This run uses the IHP SG13G2 PDK with a modified .lib file. The gates' delay, capacitance and power values were changed, so the results differ from those of the original IHP SG13G2. The other PDK files (.lef, .gds, wire RC) are unchanged.

## src/rtl/digit_compactor.sv

```systemverilog
// digit_compactor: packs the kept 2-bit digits of a DNA word toward digit 0,
// examining LANES digits per cycle, with valid/ready on both sides.
module digit_compactor #(
  parameter int N     = 98,
  parameter int LANES = 8,
  parameter int LW    = 7
) (
  input  logic            clk,
  input  logic            rst,
  input  logic            in_valid,
  output logic            in_ready,
  input  logic [2*N-1:0]  word_in,
  input  logic [N-1:0]    keep_mask,
  input  logic [LW-1:0]   word_in_len,
  output logic            out_valid,
  input  logic            out_ready,
  output logic [2*N-1:0]  word_out,
  output logic [LW-1:0]   word_out_len,
  output logic            busy
);

  typedef enum logic [1:0] {
    IDLE,
    PROC,
    DONE
  } state_t;

  state_t state, state_n;

  logic [2*N-1:0]     word_q, word_n;
  logic [N-1:0]       mask_q, mask_n;
  logic [2*N-1:0]     acc_q, acc_n;
  logic [LW-1:0]      rem_q, rem_n;
  logic [LW-1:0]      wp_q, wp_n;
  logic [LW-1:0]      len_q, len_n;
  logic               ov_q, ov_n;
  logic               rdy_q;

  logic [LW-1:0]      l_clip;
  logic [N-1:0]       len_mask;
  logic [LW-1:0]      cnt;
  logic [LW-1:0]      kept;
  logic [2*LANES-1:0] pk;
  logic [2*N-1:0]     pk_ext;

  always_comb begin
    l_clip = (word_in_len > LW'(N)) ? LW'(N) : word_in_len;
    for (int i = 0; i < N; i++) begin
      len_mask[i] = (LW'(i) < l_clip);
    end
  end

  // The working word/mask shift down each cycle, so the current chunk
  // always sits in the low LANES digits; zeros shifted in count as dropped.
  always_comb begin
    cnt = '0;
    pk  = '0;
    for (int j = 0; j < LANES; j++) begin
      if (mask_q[j]) begin
        for (int k = 0; k < LANES; k++) begin
          if (cnt == LW'(k)) begin
            pk[2*k +: 2] = word_q[2*j +: 2];
          end
        end
        cnt = cnt + LW'(1);
      end
    end
    kept = cnt;
    pk_ext = '0;
    pk_ext[2*LANES-1:0] = pk;
  end

  always_comb begin
    state_n = state;
    word_n  = word_q;
    mask_n  = mask_q;
    acc_n   = acc_q;
    rem_n   = rem_q;
    wp_n    = wp_q;
    len_n   = len_q;
    ov_n    = ov_q;
    unique case (state)
      IDLE: begin
        if (in_valid && rdy_q) begin
          word_n  = word_in;
          mask_n  = keep_mask & len_mask;
          rem_n   = l_clip;
          wp_n    = '0;
          acc_n   = '0;
          state_n = PROC;
        end
      end
      PROC: begin
        acc_n  = acc_q | (pk_ext << {wp_q, 1'b0});
        wp_n   = wp_q + kept;
        word_n = word_q >> (2*LANES);
        mask_n = mask_q >> LANES;
        if (rem_q <= LW'(LANES)) begin
          len_n   = wp_q + kept;
          ov_n    = 1'b1;
          state_n = DONE;
        end else begin
          rem_n = rem_q - LW'(LANES);
        end
      end
      DONE: begin
        if (out_ready) begin
          ov_n    = 1'b0;
          state_n = IDLE;
        end
      end
      default: state_n = IDLE;
    endcase
  end

  always_ff @(posedge clk or posedge rst) begin
    if (rst) begin
      state  <= IDLE;
      word_q <= '0;
      mask_q <= '0;
      acc_q  <= '0;
      rem_q  <= '0;
      wp_q   <= '0;
      len_q  <= '0;
      ov_q   <= 1'b0;
      rdy_q  <= 1'b0;
    end else begin
      state  <= state_n;
      word_q <= word_n;
      mask_q <= mask_n;
      acc_q  <= acc_n;
      rem_q  <= rem_n;
      wp_q   <= wp_n;
      len_q  <= len_n;
      ov_q   <= ov_n;
      rdy_q  <= (state_n == IDLE);
    end
  end

  assign in_ready     = rdy_q;
  assign out_valid    = ov_q;
  assign word_out     = acc_q;
  assign word_out_len = len_q;
  assign busy         = (state != IDLE);

endmodule

```

## config.mk

```make
export PLATFORM = ihp-sg13g2
export DESIGN_NAME = digit_compactor
export DESIGN_NICKNAME = d
export VERILOG_FILES = /design/src/rtl/digit_compactor.sv
export SDC_FILE = /design/constraint.sdc
export NUM_CORES = 1
export LEC_CHECK = 0
export BUFFER_PORTS_ARGS = -buffer_cell sg13g2_buf_2
export CORE_UTILIZATION = 45
export CTS_BUF_LIST = sg13g2_buf_4 sg13g2_buf_8
export DETAILED_ROUTE_END_ITERATION = 16
export LIB_FILES = /design/modified/sg13g2_stdcell_typ_1p20V_25C.lib
export PLACE_DENSITY = 0.79
export SKIP_CTS_REPAIR_TIMING = 1
export SLEW_MARGIN = 20
export SYNTH_ARGS = -nofsm -noshare
export SYNTH_HDL_FRONTEND = slang
export SYNTH_SLANG_ARGS = --single-unit
export TNS_END_PERCENT = 1
```

## constraint.sdc

```tcl
create_clock -name clk -period 18.86 [get_ports clk]
set_clock_uncertainty 0.15 [all_clocks]
set_input_delay 0 -clock clk [delete_from_list [all_inputs] [get_ports clk]]
set_output_delay 0 -clock clk [all_outputs]
set_load 0.02 [all_outputs]
```

## ihp-sg13g2_excerpts/config.mk

```make
# Some lines of ihp-sg13g2/config.mk
# The design's config.mk overrides what is set with ?=.
export DONT_USE_CELLS += \
sg13g2_lgcp_1 \
sg13g2_sighold \
sg13g2_slgcp_1 \
sg13g2_dfrbp_2
export CORE_MARGIN ?= 17.5
export PLACE_DENSITY ?= 0.65
export MIN_ROUTING_LAYER    ?= Metal2
export MAX_ROUTING_LAYER    ?= Metal5
```

## ihp-sg13g2_excerpts/tech.lef

```lef
# Some lines of ihp-sg13g2/lef/sg13g2_tech.lef
LAYER Metal2
  TYPE ROUTING ;
  DIRECTION VERTICAL ;
  PITCH 0.48 ;
  WIDTH 0.20 ;
END Metal2
LAYER Metal3
  TYPE ROUTING ;
  DIRECTION HORIZONTAL ;
  PITCH 0.42 ;
  WIDTH 0.20 ;
END Metal3
LAYER Metal4
  TYPE ROUTING ;
  DIRECTION VERTICAL ;
  PITCH 0.48 ;
  WIDTH 0.20 ;
END Metal4
LAYER Metal5
  TYPE ROUTING ;
  DIRECTION HORIZONTAL ;
  PITCH 0.42 ;
  WIDTH 0.20 ;
END Metal5
# Some lines of ihp-sg13g2/lef/sg13g2_stdcell.lef
SITE CoreSite
  CLASS CORE ;
  SIZE 0.48 BY 3.78 ;
END CoreSite
```

## ihp-sg13g2_excerpts/setRC.tcl

```tcl
# Some lines of ihp-sg13g2/setRC.tcl
# kohm/um and pF/um, for estimates until the routed wires are extracted.
set_layer_rc -layer Metal2 -resistance 2.53519E-03 -capacitance 1.69121E-04
set_layer_rc -layer Metal3 -resistance 1.54329E-03 -capacitance 1.82832E-04
set_layer_rc -layer Metal4 -resistance 6.31424E-04 -capacitance 1.66454E-04
set_layer_rc -layer Metal5 -resistance 6.84051E-04 -capacitance 8.57431E-05
set_wire_rc -signal -resistance 2.07259E-03 -capacitance 1.73072E-04
set_wire_rc -clock -resistance 2.48603E-03 -capacitance 1.44812E-04
```

## ihp-sg13g2_excerpts/modified/cells.lib

```liberty
/* modified .lib (not the original values) */
/* Excerpt of the modified library that the flow read. It holds, for a selection of cell families,
   the type with the most instances after synthesis. Some cells of the worst setup path after
   synthesis are included. Delay tables are given for some arcs of that path, cut to the rows and
   columns near its slews and loads. Of an arc's conditions, only those that set its delay on the
   path are kept. The other tables are samples, cut to their first index points. Everything else is
   left out. */
/* /design/modified/sg13g2_stdcell_typ_1p20V_25C.lib (modified) */
library (sg13g2_stdcell_typ_1p20V_25C) {
  delay_model : table_lookup;
  capacitive_load_unit (1,pf);
  leakage_power_unit : "1pW";
  time_unit : "1ns";
  voltage_unit : "1V";
  nom_voltage : 1.2;
  power_lut_template (POWER_7x7ds1) {
    variable_1 : input_transition_time;
    variable_2 : total_output_net_capacitance;
  }
  lu_table_template (TIMING_DELAY_7x7ds1) {
    variable_1 : input_net_transition;
    variable_2 : total_output_net_capacitance;
  }
  power_lut_template (passive_POWER_7x1ds1) {
    variable_1 : input_transition_time;
  }
  cell (sg13g2_a221oi_1) {
    area : 14.5152;
    pin (Y) {
      direction : "output";
      function : "!((A1*A2)+(B1*B2)+C1)";
      max_capacitance : 0.3;
      timing () {
        related_pin : "B2";
        timing_sense : negative_unate;
        timing_type : combinational;
        when : "(A1 * !A2 * B1 * !C1)";
        cell_rise (TIMING_DELAY_7x7ds1) {
          index_1 ("0.0186, 0.0966");
          index_2 ("0.001, 0.0234, 0.039");
          values ( \
            "0.113776, 0.325314, 0.470802", \
            "0.144443, 0.357845, 0.503687" \
          );
        }
      }
    }
    pin (A1) {
      direction : "input";
      capacitance : 0.00284789;
    }
    pin (A2) {
      direction : "input";
      capacitance : 0.00288237;
    }
    pin (B1) {
      direction : "input";
      capacitance : 0.00280755;
    }
    pin (B2) {
      direction : "input";
      capacitance : 0.00289977;
    }
    pin (C1) {
      direction : "input";
      capacitance : 0.00274166;
    }
  }
  cell (sg13g2_a22oi_1) {
    area : 10.8486;
    cell_leakage_power : 179.136;
    pin (Y) {
      direction : "output";
      function : "!((A1*A2)+(B1*B2))";
      max_capacitance : 0.3;
      internal_power () {
        related_pin : "B2";
        rise_power (POWER_7x7ds1) {
          index_1 ("0.0186, 0.0966");
          index_2 ("0.001, 0.0234, 0.039");
          values ( \
            "0.00281697, 0.00308297, 0.00307013", \
            "0.0025287, 0.00283682, 0.00290259" \
          );
        }
      }
    }
    pin (A1) {
      direction : "input";
      capacitance : 0.00297947;
    }
    pin (A2) {
      direction : "input";
      capacitance : 0.00297186;
    }
    pin (B1) {
      direction : "input";
      capacitance : 0.00291636;
    }
    pin (B2) {
      direction : "input";
      capacitance : 0.00289477;
    }
  }
  cell (sg13g2_and2_1) {
    area : 9.072;
    cell_leakage_power : 178.893;
    pin (X) {
      direction : "output";
      function : "(A*B)";
      max_capacitance : 0.3;
      timing () {
        related_pin : "A";
        timing_sense : positive_unate;
        timing_type : combinational;
        cell_rise (TIMING_DELAY_7x7ds1) {
          index_1 ("0.0186, 0.0966");
          index_2 ("0.001, 0.0234");
          values ( \
            "0.0881757, 0.179659", \
            "0.130988, 0.223766" \
          );
        }
      }
    }
    pin (A) {
      direction : "input";
      capacitance : 0.00193235;
    }
    pin (B) {
      direction : "input";
      capacitance : 0.00192745;
    }
  }
  cell (sg13g2_buf_1) {
    area : 7.2576;
    cell_leakage_power : 170.991;
    pin (X) {
      direction : "output";
      function : "A";
      max_capacitance : 0.3;
    }
    pin (A) {
      direction : "input";
      capacitance : 0.00194652;
    }
  }
  cell (sg13g2_buf_4) {
    area : 14.5152;
    pin (X) {
      direction : "output";
      function : "A";
      max_capacitance : 1.2;
      timing () {
        related_pin : "A";
        timing_sense : positive_unate;
        timing_type : combinational;
        cell_fall (TIMING_DELAY_7x7ds1) {
          index_1 ("0.0186, 0.0966");
          index_2 ("0.001, 0.0936, 0.156");
          values ( \
            "0.0611957, 0.124113, 0.158818", \
            "0.0978482, 0.161754, 0.196612" \
          );
        }
      }
    }
    pin (A) {
      direction : "input";
      capacitance : 0.00318385;
    }
  }
  cell (sg13g2_dfrbpq_1) {
    area : 48.9888;
    cell_leakage_power : 515.621;
    pin (Q) {
      direction : "output";
      function : "IQ";
      max_capacitance : 0.3;
      timing () {
        related_pin : "CLK";
        timing_sense : non_unate;
        timing_type : rising_edge;
        cell_fall (TIMING_DELAY_7x7ds1) {
          index_1 ("0.0186, 0.0966, 0.174");
          index_2 ("0.001, 0.0234");
          values ( \
            "0.195942, 0.26558", \
            "0.243705, 0.313503", \
            "0.275815, 0.345576" \
          );
        }
      }
    }
    pin (CLK) {
      direction : "input";
      capacitance : 0.00285277;
      internal_power () {
        rise_power (passive_POWER_7x1ds1) {
          index_1 ("0.0186, 0.0966, 0.174");
          values ( \
            "0.00817463, 0.00788877, 0.00790831" \
          );
        }
      }
    }
    pin (D) {
      direction : "input";
      capacitance : 0.00146221;
    }
    pin (RESET_B) {
      direction : "input";
      capacitance : 0.00523926;
    }
    ff (IQ,IQN) {
      clear : "RESET_B'";
      clocked_on : "CLK";
      next_state : "D";
    }
  }
  cell (sg13g2_inv_1) {
    area : 5.4432;
    cell_leakage_power : 80.6441;
    pin (Y) {
      direction : "output";
      function : "!(A)";
      max_capacitance : 0.3;
      timing () {
        related_pin : "A";
        timing_sense : negative_unate;
        timing_type : combinational;
        cell_rise (TIMING_DELAY_7x7ds1) {
          index_1 ("0.0186, 0.0966");
          index_2 ("0.001, 0.0234");
          values ( \
            "0.0359882, 0.14857", \
            "0.0697084, 0.222913" \
          );
        }
      }
    }
    pin (A) {
      direction : "input";
      capacitance : 0.00286745;
    }
  }
  cell (sg13g2_mux2_1) {
    area : 18.144;
    cell_leakage_power : 293.143;
    pin (X) {
      direction : "output";
      function : "(!S*A0)+(S*A1)";
      max_capacitance : 0.3;
      timing () {
        related_pin : "A1";
        timing_sense : positive_unate;
        timing_type : combinational;
        cell_fall (TIMING_DELAY_7x7ds1) {
          index_1 ("0.0186, 0.0966");
          index_2 ("0.001, 0.0234");
          values ( \
            "0.161009, 0.285135", \
            "0.2136, 0.339365" \
          );
        }
      }
    }
    pin (A0) {
      direction : "input";
      capacitance : 0.00297519;
    }
    pin (A1) {
      direction : "input";
      capacitance : 0.00308653;
    }
    pin (S) {
      direction : "input";
      capacitance : 0.00540383;
    }
  }
  cell (sg13g2_nand2_1) {
    area : 7.2576;
    cell_leakage_power : 130.805;
    pin (Y) {
      direction : "output";
      function : "!(A*B)";
      max_capacitance : 0.3;
    }
    pin (A) {
      direction : "input";
      capacitance : 0.00227988;
    }
    pin (B) {
      direction : "input";
      capacitance : 0.00235271;
    }
  }
  cell (sg13g2_nand2_2) {
    area : 10.8864;
    pin (Y) {
      direction : "output";
      function : "!(A*B)";
      max_capacitance : 0.6;
      timing () {
        related_pin : "B";
        timing_sense : negative_unate;
        timing_type : combinational;
        cell_fall (TIMING_DELAY_7x7ds1) {
          index_1 ("0.0186, 0.0966");
          index_2 ("0.001, 0.0468");
          values ( \
            "0.0493035, 0.195782", \
            "0.0843126, 0.250125" \
          );
        }
      }
    }
    pin (A) {
      direction : "input";
      capacitance : 0.00441738;
    }
    pin (B) {
      direction : "input";
      capacitance : 0.00451337;
    }
  }
  cell (sg13g2_nor2_1) {
    area : 7.2576;
    cell_leakage_power : 102.825;
    pin (Y) {
      direction : "output";
      function : "!(A+B)";
      max_capacitance : 0.3;
      internal_power () {
        related_pin : "B";
        rise_power (POWER_7x7ds1) {
          index_1 ("0.0186, 0.0966, 0.174");
          index_2 ("0.001, 0.0234, 0.039");
          values ( \
            "0.00152439, 0.00180951, 0.00181122", \
            "0.00146746, 0.00163666, 0.0016609", \
            "0.00157262, 0.00162156, 0.00163455" \
          );
        }
      }
    }
    pin (A) {
      direction : "input";
      capacitance : 0.00255417;
    }
    pin (B) {
      direction : "input";
      capacitance : 0.00245201;
    }
  }
  cell (sg13g2_nor3_1) {
    area : 9.072;
    pin (Y) {
      direction : "output";
      function : "!(A+B+C)";
      max_capacitance : 0.3;
      timing () {
        related_pin : "C";
        timing_sense : negative_unate;
        timing_type : combinational;
        cell_fall (TIMING_DELAY_7x7ds1) {
          index_1 ("0.0966, 0.174, 0.3294, 0.6408");
          index_2 ("0.001, 0.0234, 0.039");
          values ( \
            "0.0578565, 0.14572, 0.189926", \
            "0.0729686, 0.18762, 0.239538", \
            "0.0917419, 0.249978, 0.31705", \
            "0.114832, 0.34058, 0.432273" \
          );
        }
      }
    }
    pin (A) {
      direction : "input";
      capacitance : 0.00252922;
    }
    pin (B) {
      direction : "input";
      capacitance : 0.0025387;
    }
    pin (C) {
      direction : "input";
      capacitance : 0.00243496;
    }
  }
  cell (sg13g2_o21ai_1) {
    area : 9.072;
    cell_leakage_power : 176.03;
    pin (Y) {
      direction : "output";
      function : "!((A1+A2)*B1)";
      max_capacitance : 0.3;
      timing () {
        related_pin : "B1";
        timing_sense : negative_unate;
        timing_type : combinational;
        when : "(!A1 * A2)";
        cell_rise (TIMING_DELAY_7x7ds1) {
          index_1 ("0.0186, 0.0966");
          index_2 ("0.001, 0.0234");
          values ( \
            "0.046394, 0.183838", \
            "0.0884858, 0.260643" \
          );
        }
      }
    }
    pin (A1) {
      direction : "input";
      capacitance : 0.00377614;
    }
    pin (A2) {
      direction : "input";
      capacitance : 0.00374147;
    }
    pin (B1) {
      direction : "input";
      capacitance : 0.00359479;
    }
  }
  cell (sg13g2_or2_1) {
    area : 9.072;
    cell_leakage_power : 108.001;
    pin (X) {
      direction : "output";
      function : "(A+B)";
      max_capacitance : 0.3;
    }
    pin (A) {
      direction : "input";
      capacitance : 0.00219719;
    }
    pin (B) {
      direction : "input";
      capacitance : 0.00204444;
    }
  }
  cell (sg13g2_or4_1) {
    area : 14.5152;
    pin (X) {
      direction : "output";
      function : "(A+B+C+D)";
      max_capacitance : 0.3;
      timing () {
        related_pin : "C";
        timing_sense : positive_unate;
        timing_type : combinational;
        cell_fall (TIMING_DELAY_7x7ds1) {
          index_1 ("0.0186, 0.0966, 0.174");
          index_2 ("0.001, 0.0234");
          values ( \
            "0.27928, 0.424833", \
            "0.322333, 0.46896", \
            "0.358228, 0.50629" \
          );
        }
      }
    }
    pin (A) {
      direction : "input";
      capacitance : 0.00230319;
    }
    pin (B) {
      direction : "input";
      capacitance : 0.00222246;
    }
    pin (C) {
      direction : "input";
      capacitance : 0.00219331;
    }
    pin (D) {
      direction : "input";
      capacitance : 0.00212024;
    }
  }
  cell (sg13g2_xnor2_1) {
    area : 14.5152;
    cell_leakage_power : 284.36;
    pin (Y) {
      direction : "output";
      function : "!(A^B)";
      max_capacitance : 0.3;
    }
    pin (A) {
      direction : "input";
      capacitance : 0.00624019;
    }
    pin (B) {
      direction : "input";
      capacitance : 0.00564802;
    }
  }
  cell (sg13g2_xor2_1) {
    area : 14.5152;
    pin (X) {
      direction : "output";
      function : "(A^B)";
      max_capacitance : 0.3;
      timing () {
        related_pin : "B";
        timing_sense : positive_unate;
        timing_type : combinational;
        when : "!A";
        cell_fall (TIMING_DELAY_7x7ds1) {
          index_1 ("0.0186, 0.0966");
          index_2 ("0.001, 0.0234");
          values ( \
            "0.075297, 0.131945", \
            "0.104326, 0.162317" \
          );
        }
      }
    }
    pin (A) {
      direction : "input";
      capacitance : 0.00637725;
    }
    pin (B) {
      direction : "input";
      capacitance : 0.00570053;
    }
  }
}
```

The following results are with the modified .lib, not the original.
# Use of the excerpt's cells after synthesis
# synth_cells_by_type
cell,n,total_area_um2
nor2_1,648,4702.9
dfrbpq_1,515,25229.2
nand2_1,321,2329.7
o21ai_1,284,2576.4
buf_1,283,2053.9
a22oi_1,249,2701.3
nor3_1,214,1941.4
inv_1,89,484.4
and2_1,39,353.8
a221oi_1,27,391.9
mux2_1,26,471.7
buf_4,15,217.7
xnor2_1,13,188.7
or2_1,12,108.9
xor2_1,7,101.6
or4_1,2,29.0
nand2_2,2,21.8
types not in the excerpt (23),340,3674.2
total,3086,47578.7

# Cell delays on the worst setup path before layout
# Ideal clock, no wire load.
# synth_path_start
kind,reg-to-reg
launch_clock_arrival_ns,0.0000
# synth_path_arcs
cell,arc,edge_in_out,in_slew_ns,load_cap_pF,arc_delay_ns,t_out_ns
dfrbpq_1,CLK -> Q,rise -> fall,0.0000,0.0072,0.2040,0.2040
buf_8,A -> X,fall -> fall,0.0411,0.0225,0.0798,0.2837
buf_16,A -> X,fall -> fall,0.0243,0.0307,0.0697,0.3534
xor2_1,B -> X,fall -> fall,0.0215,0.0059,0.0888,0.4422
mux2_1,A1 -> X,fall -> fall,0.0518,0.0030,0.1948,0.6371
buf_4,A -> X,fall -> fall,0.0599,0.0119,0.0880,0.7251
mux2_2,A1 -> X,fall -> fall,0.0252,0.0107,0.2301,0.9552
a221oi_1,B2 -> Y,fall -> rise,0.0800,0.0090,0.2135,1.1687
nor3_1,C -> Y,rise -> fall,0.1935,0.0046,0.0948,1.2635
or4_1,C -> X,fall -> fall,0.0671,0.0035,0.3223,1.5858
o21ai_1,B1 -> Y,fall -> rise,0.0741,0.0119,0.1554,1.7412
mux2_1,A0 -> X,rise -> rise,0.2842,0.0023,0.2739,2.0151
buf_2,A -> X,rise -> rise,0.0551,0.0202,0.1012,2.1163
nand2_2,B -> Y,rise -> fall,0.0524,0.0035,0.0729,2.1892
o21ai_1,B1 -> Y,fall -> rise,0.0428,0.0075,0.1024,2.2916
buf_8,A -> X,rise -> rise,0.2015,0.0311,0.1342,2.4258
o21ai_1,A1 -> Y,rise -> fall,0.0364,0.0015,0.0965,2.5223
# synth_capture
arrival_time_ns,2.5223
required_ns,18.5382
setup_slack_ns,16.0158

The following results are with the modified .lib, not the original.
==> results.yml <==
setup_path:
  timing.rr.start: "mask_q[2]"
  r2r_cells: 13
  cp_slowest_cell: "mux2_1"
  regToRegSetupSlack_ns: 14.48
  crit_fanout: 8
  end_kind: "flop"
  crit_type: "flop to flop"
  arrival_ns: 4.33
  crit_chain: "buf_1 > buf_1 > xnor2_1 > xor2_1 > xnor2_1 > or2_1 > nand3b_1 > a221oi_1 > o21ai_1 > mux2_1 > nand2_2 > o21ai_1 > o21ai_1"
  reg2reg_to: "word_out[109]"
  crit_buf_inv: 2
  critPathTopFamily: "compound AO/OA/AOI/OAI gates"
  slowest_delay_ns: 0.48
  crit_path_start_kind: "flop"
  required_ns: 18.82
  cpMostUsedCell: "o21ai_1"
cts:
  cts-buffers-inserted: 83
  clock-sinks: 515
  clk_latency_ns: 0.36
  cts_buffer_depth: 3
  htreeDepth: 4
  clk_pin_slew_ns: 0.03
  cts_root_buffer: "buf_8"
  cts_tree: "done"
timing:
  rsz0062_at_grt: "no"
  drv_fanout: 1
  fin_tns_setup_ns: 0
  period_share_pct: 23.2
  fin_crit_ns: 4.38
  tightest_slew_ns: 1.01
  finalHoldViolations: 0
  fmax_mhz: 229
  finalSetupViolations: 0
  finalMaxSlewViolations: 0
  max_slew_margin_pct: 59.6
pwr:
  power.density_nw_per_um2: 64.8
  ir_drop_v: 0.00151
  power_mw: 3.83
  leakagePower_nw: 4390
cells_and_area:
  drive_gt1_share_pct: 15.6
  multi_input_area_sq_um: 18900
  layout.nets: 4286
  seqCellArea_sq_um: 25200
  diodes: 0
  synthToLayoutAreaGrowth_pct: 24.1
  n_fill_cell: 5265
floorplan:
  ios: 511
  initial_core_util_pct: 45.6
  die_w_um: 360
  dieHeight_um: 360
  rows: 85
  nWellTaps: 0
  die_area_sq_um: 130000
  coreArea_sq_um: 104000
placement:
  dp_hpwl_mm: 102
  portBuffers: 510
  place.gp.congestion: 0.619
routing:
  ant_nets: 0
  wl_metal3_mm: 69.0
  drc: 0
  drt_first_pass_iters: 5
  vias: 27400
  via_per_inst: 6.86
  wl_per_cell_um: 36.4
  metal2_length_mm: 62.4
  wl_metal4_mm: 13.2
  drtIter0Drc: 2549
  drt_wl_total_mm: 146
  top_layer: "Metal5"
yosys:
  yosysWarnings: 1
  synthCells: 3086
  synth_xor_area_share_pct: 0.610
  synth_nets: 3391
  synth_mux_area_share_pct: 1.27
  synthSimpleGateAreaFrac_pct: 23.5
  synth_compound_area_share_pct: 14.3
  synth_seq_cells: 515
  seq_area_frac_synth_pct: 53.0
  netlist_area_sq_um: 47600
  synth_cell_types: 40
  synth_flop_cell: "dfrbpq_1"
  syn_avg_cell_area_sq_um: 15.4
  synth_comb_area_leader: "simple AND/OR/NAND/NOR gates"
status:
  violations: "fanout limit"
  status: "complete, but fails checks"
global_routing:
  antenna_found_initial: 0
  gr-usage-all-layers_pct: 12.2
  globalRoute.totalOverflow: 0
  grt_start_max_net_pins: 17
  grt_pass1_vias: 24900
  grt_pass1_wl_mm: 185
hold_path:
  worstHoldPathCells: 3
  hp-start: "in_valid"
  min_to: "rem_q[0]"
  hold_path_class: "input port to flop"
flow_run:
  cap_violations: 0
==> report_power, final <==
group | switching (mW) | internal (mW)
Combinational | 0.931 | 0.489
Sequential | 0.177 | 1.51
Clock | 0.285 | 0.437
Total | 1.39 | 2.43
==> area by class of cell <==
| type | count | area share (%) |
|---|---|---|
| clock inverters | 5 | 0.0768 |
| flip-flops and latches | 515 | 42.7 |
| repair buffers | 1161 | 20.5 |
| multi-input cells | 2128 | 32.0 |
| inverters | 92 | 0.857 |
| clock buffers | 97 | 3.87 |
==> layout by cell type (no fill, tap or decap), drive strengths merged, types with 14 or more instances in the layout <==
| master | Yosys | routed |
|---|---|---|
| nand2 | 323 | 323 |
| buf | 351 | 955 |
| inv | 92 | 97 |
| a21oi | 73 | 73 |
| nor3 | 214 | 214 |
| nor2 | 650 | 650 |
| mux2 | 27 | 27 |
| dlygate4sd3 | 0 | 303 |
| nand2b | 20 | 20 |
| a22oi | 249 | 249 |
| a21o | 35 | 35 |
| a221oi | 27 | 27 |
| nor4 | 14 | 14 |
| nand3 | 98 | 98 |
| o21ai | 284 | 284 |
| and2 | 39 | 39 |
| dfrbpq | 515 | 515 |
==> Yosys cell counts (2+ instances only) <==
library cell,n,area [sq um]
nor4_1,13,142
and3_1,9,114
nor2_1,648,4700
xnor2_1,13,189
nand2b_1,19,172
nand3_1,98,889
nand4_1,6,65.3
mux4_1,3,114
o21ai_1,284,2580
buf_8,12,283
xor2_1,7,102
a21oi_2,4,58.1
buf_4,15,218
or3_1,2,25.4
a221oi_1,27,392
and2_1,39,354
and4_1,3,43.5
nand3b_1,5,63.5
dfrbpq_1,515,25200
buf_2,40,363
a21o_1,35,445
inv_1,89,484
buf_1,283,2050
inv_2,3,21.8
nor3_1,214,1940
nor2_2,2,21.8
nor2b_1,11,99.8
nand2_2,2,21.8
or4_1,2,29.0
nand2_1,321,2330
or2_1,12,109
mux2_1,26,472
a22oi_1,249,2700
a21oi_1,69,626
==> worst register-to-register path, stage by stage, from the launching register on <==
cell	delay [ns]
dfrbpq_1	0.27
buf_1	0.15
buf_1	0.18
xnor2_1	0.23
xor2_1	0.16
xnor2_1	0.22
or2_1	0.33
nand3b_1	0.34
a221oi_1	0.30
o21ai_1	0.40
mux2_1	0.48
nand2_2	0.11
o21ai_1	0.48
o21ai_1	0.33
==> routing by layer <==
layer	GRT usage [%]	vias to the layer above
Metal3	23.1	1790
Metal5	0.0731	-
Metal4	0.449	105
Metal2	25.5	12900
Metal1	-	12600
==> how the worst max path moves through the flow <==
stage / from / to / cells after the start
floorplan: rst / in_ready / 1
global placement: mask_q[2] / word_out[13] / 13
detailed placement: mask_q[2] / word_out[77] / 13
CTS: mask_q[2] / word_out[93] / 13
global route: mask_q[2] / word_out[44] / 13
finish: mask_q[2] / word_out[109] / 13
==> cells by family (layout without fill, tap and decap cells) <==
logic type      count (synthesis)  count (layout)
compound gates                668             668
xor+xnor                       20              20
buf+inv                       443            1355
flops                         515             515
mux                            30              30
simple gates                 1410            1410
==> metrics by stage <==
| stage | setup slack (ns) | util, % | hold WS, ns | std cells | cell area (sq um) |
|---|---|---|---|---|---|
| 6_report | 14.48 | 56.6 | 0.0564 | 3998 | 59100 |
| 5_1_grt | 14.18 | 56.6 | 0.00742 | 3998 | 59100 |
| 4_1_cts | 14.67 | 51.9 | -0.343 | 3695 | 54100 |
| 3_5_place_dp | 14.70 | 49.7 | 0.0667 | 3593 | 51800 |
| 3_3_place_gp | 14.84 | 49.7 | 0.0631 | 3593 | 51800 |
| 2_1_floorplan | 2.23 | - | -0.0157 | 3086 | 47600 |
==> state kept, by name (all words and copies together) (netlist names) <==
register      flops
state             2
wp_q              7
out_valid         1
mask_q           98
word_out_len      7
word_out        196
rem_q             7
word_q          196
in_ready          1
No activity file was read; power rests on OpenSTA's default activity.
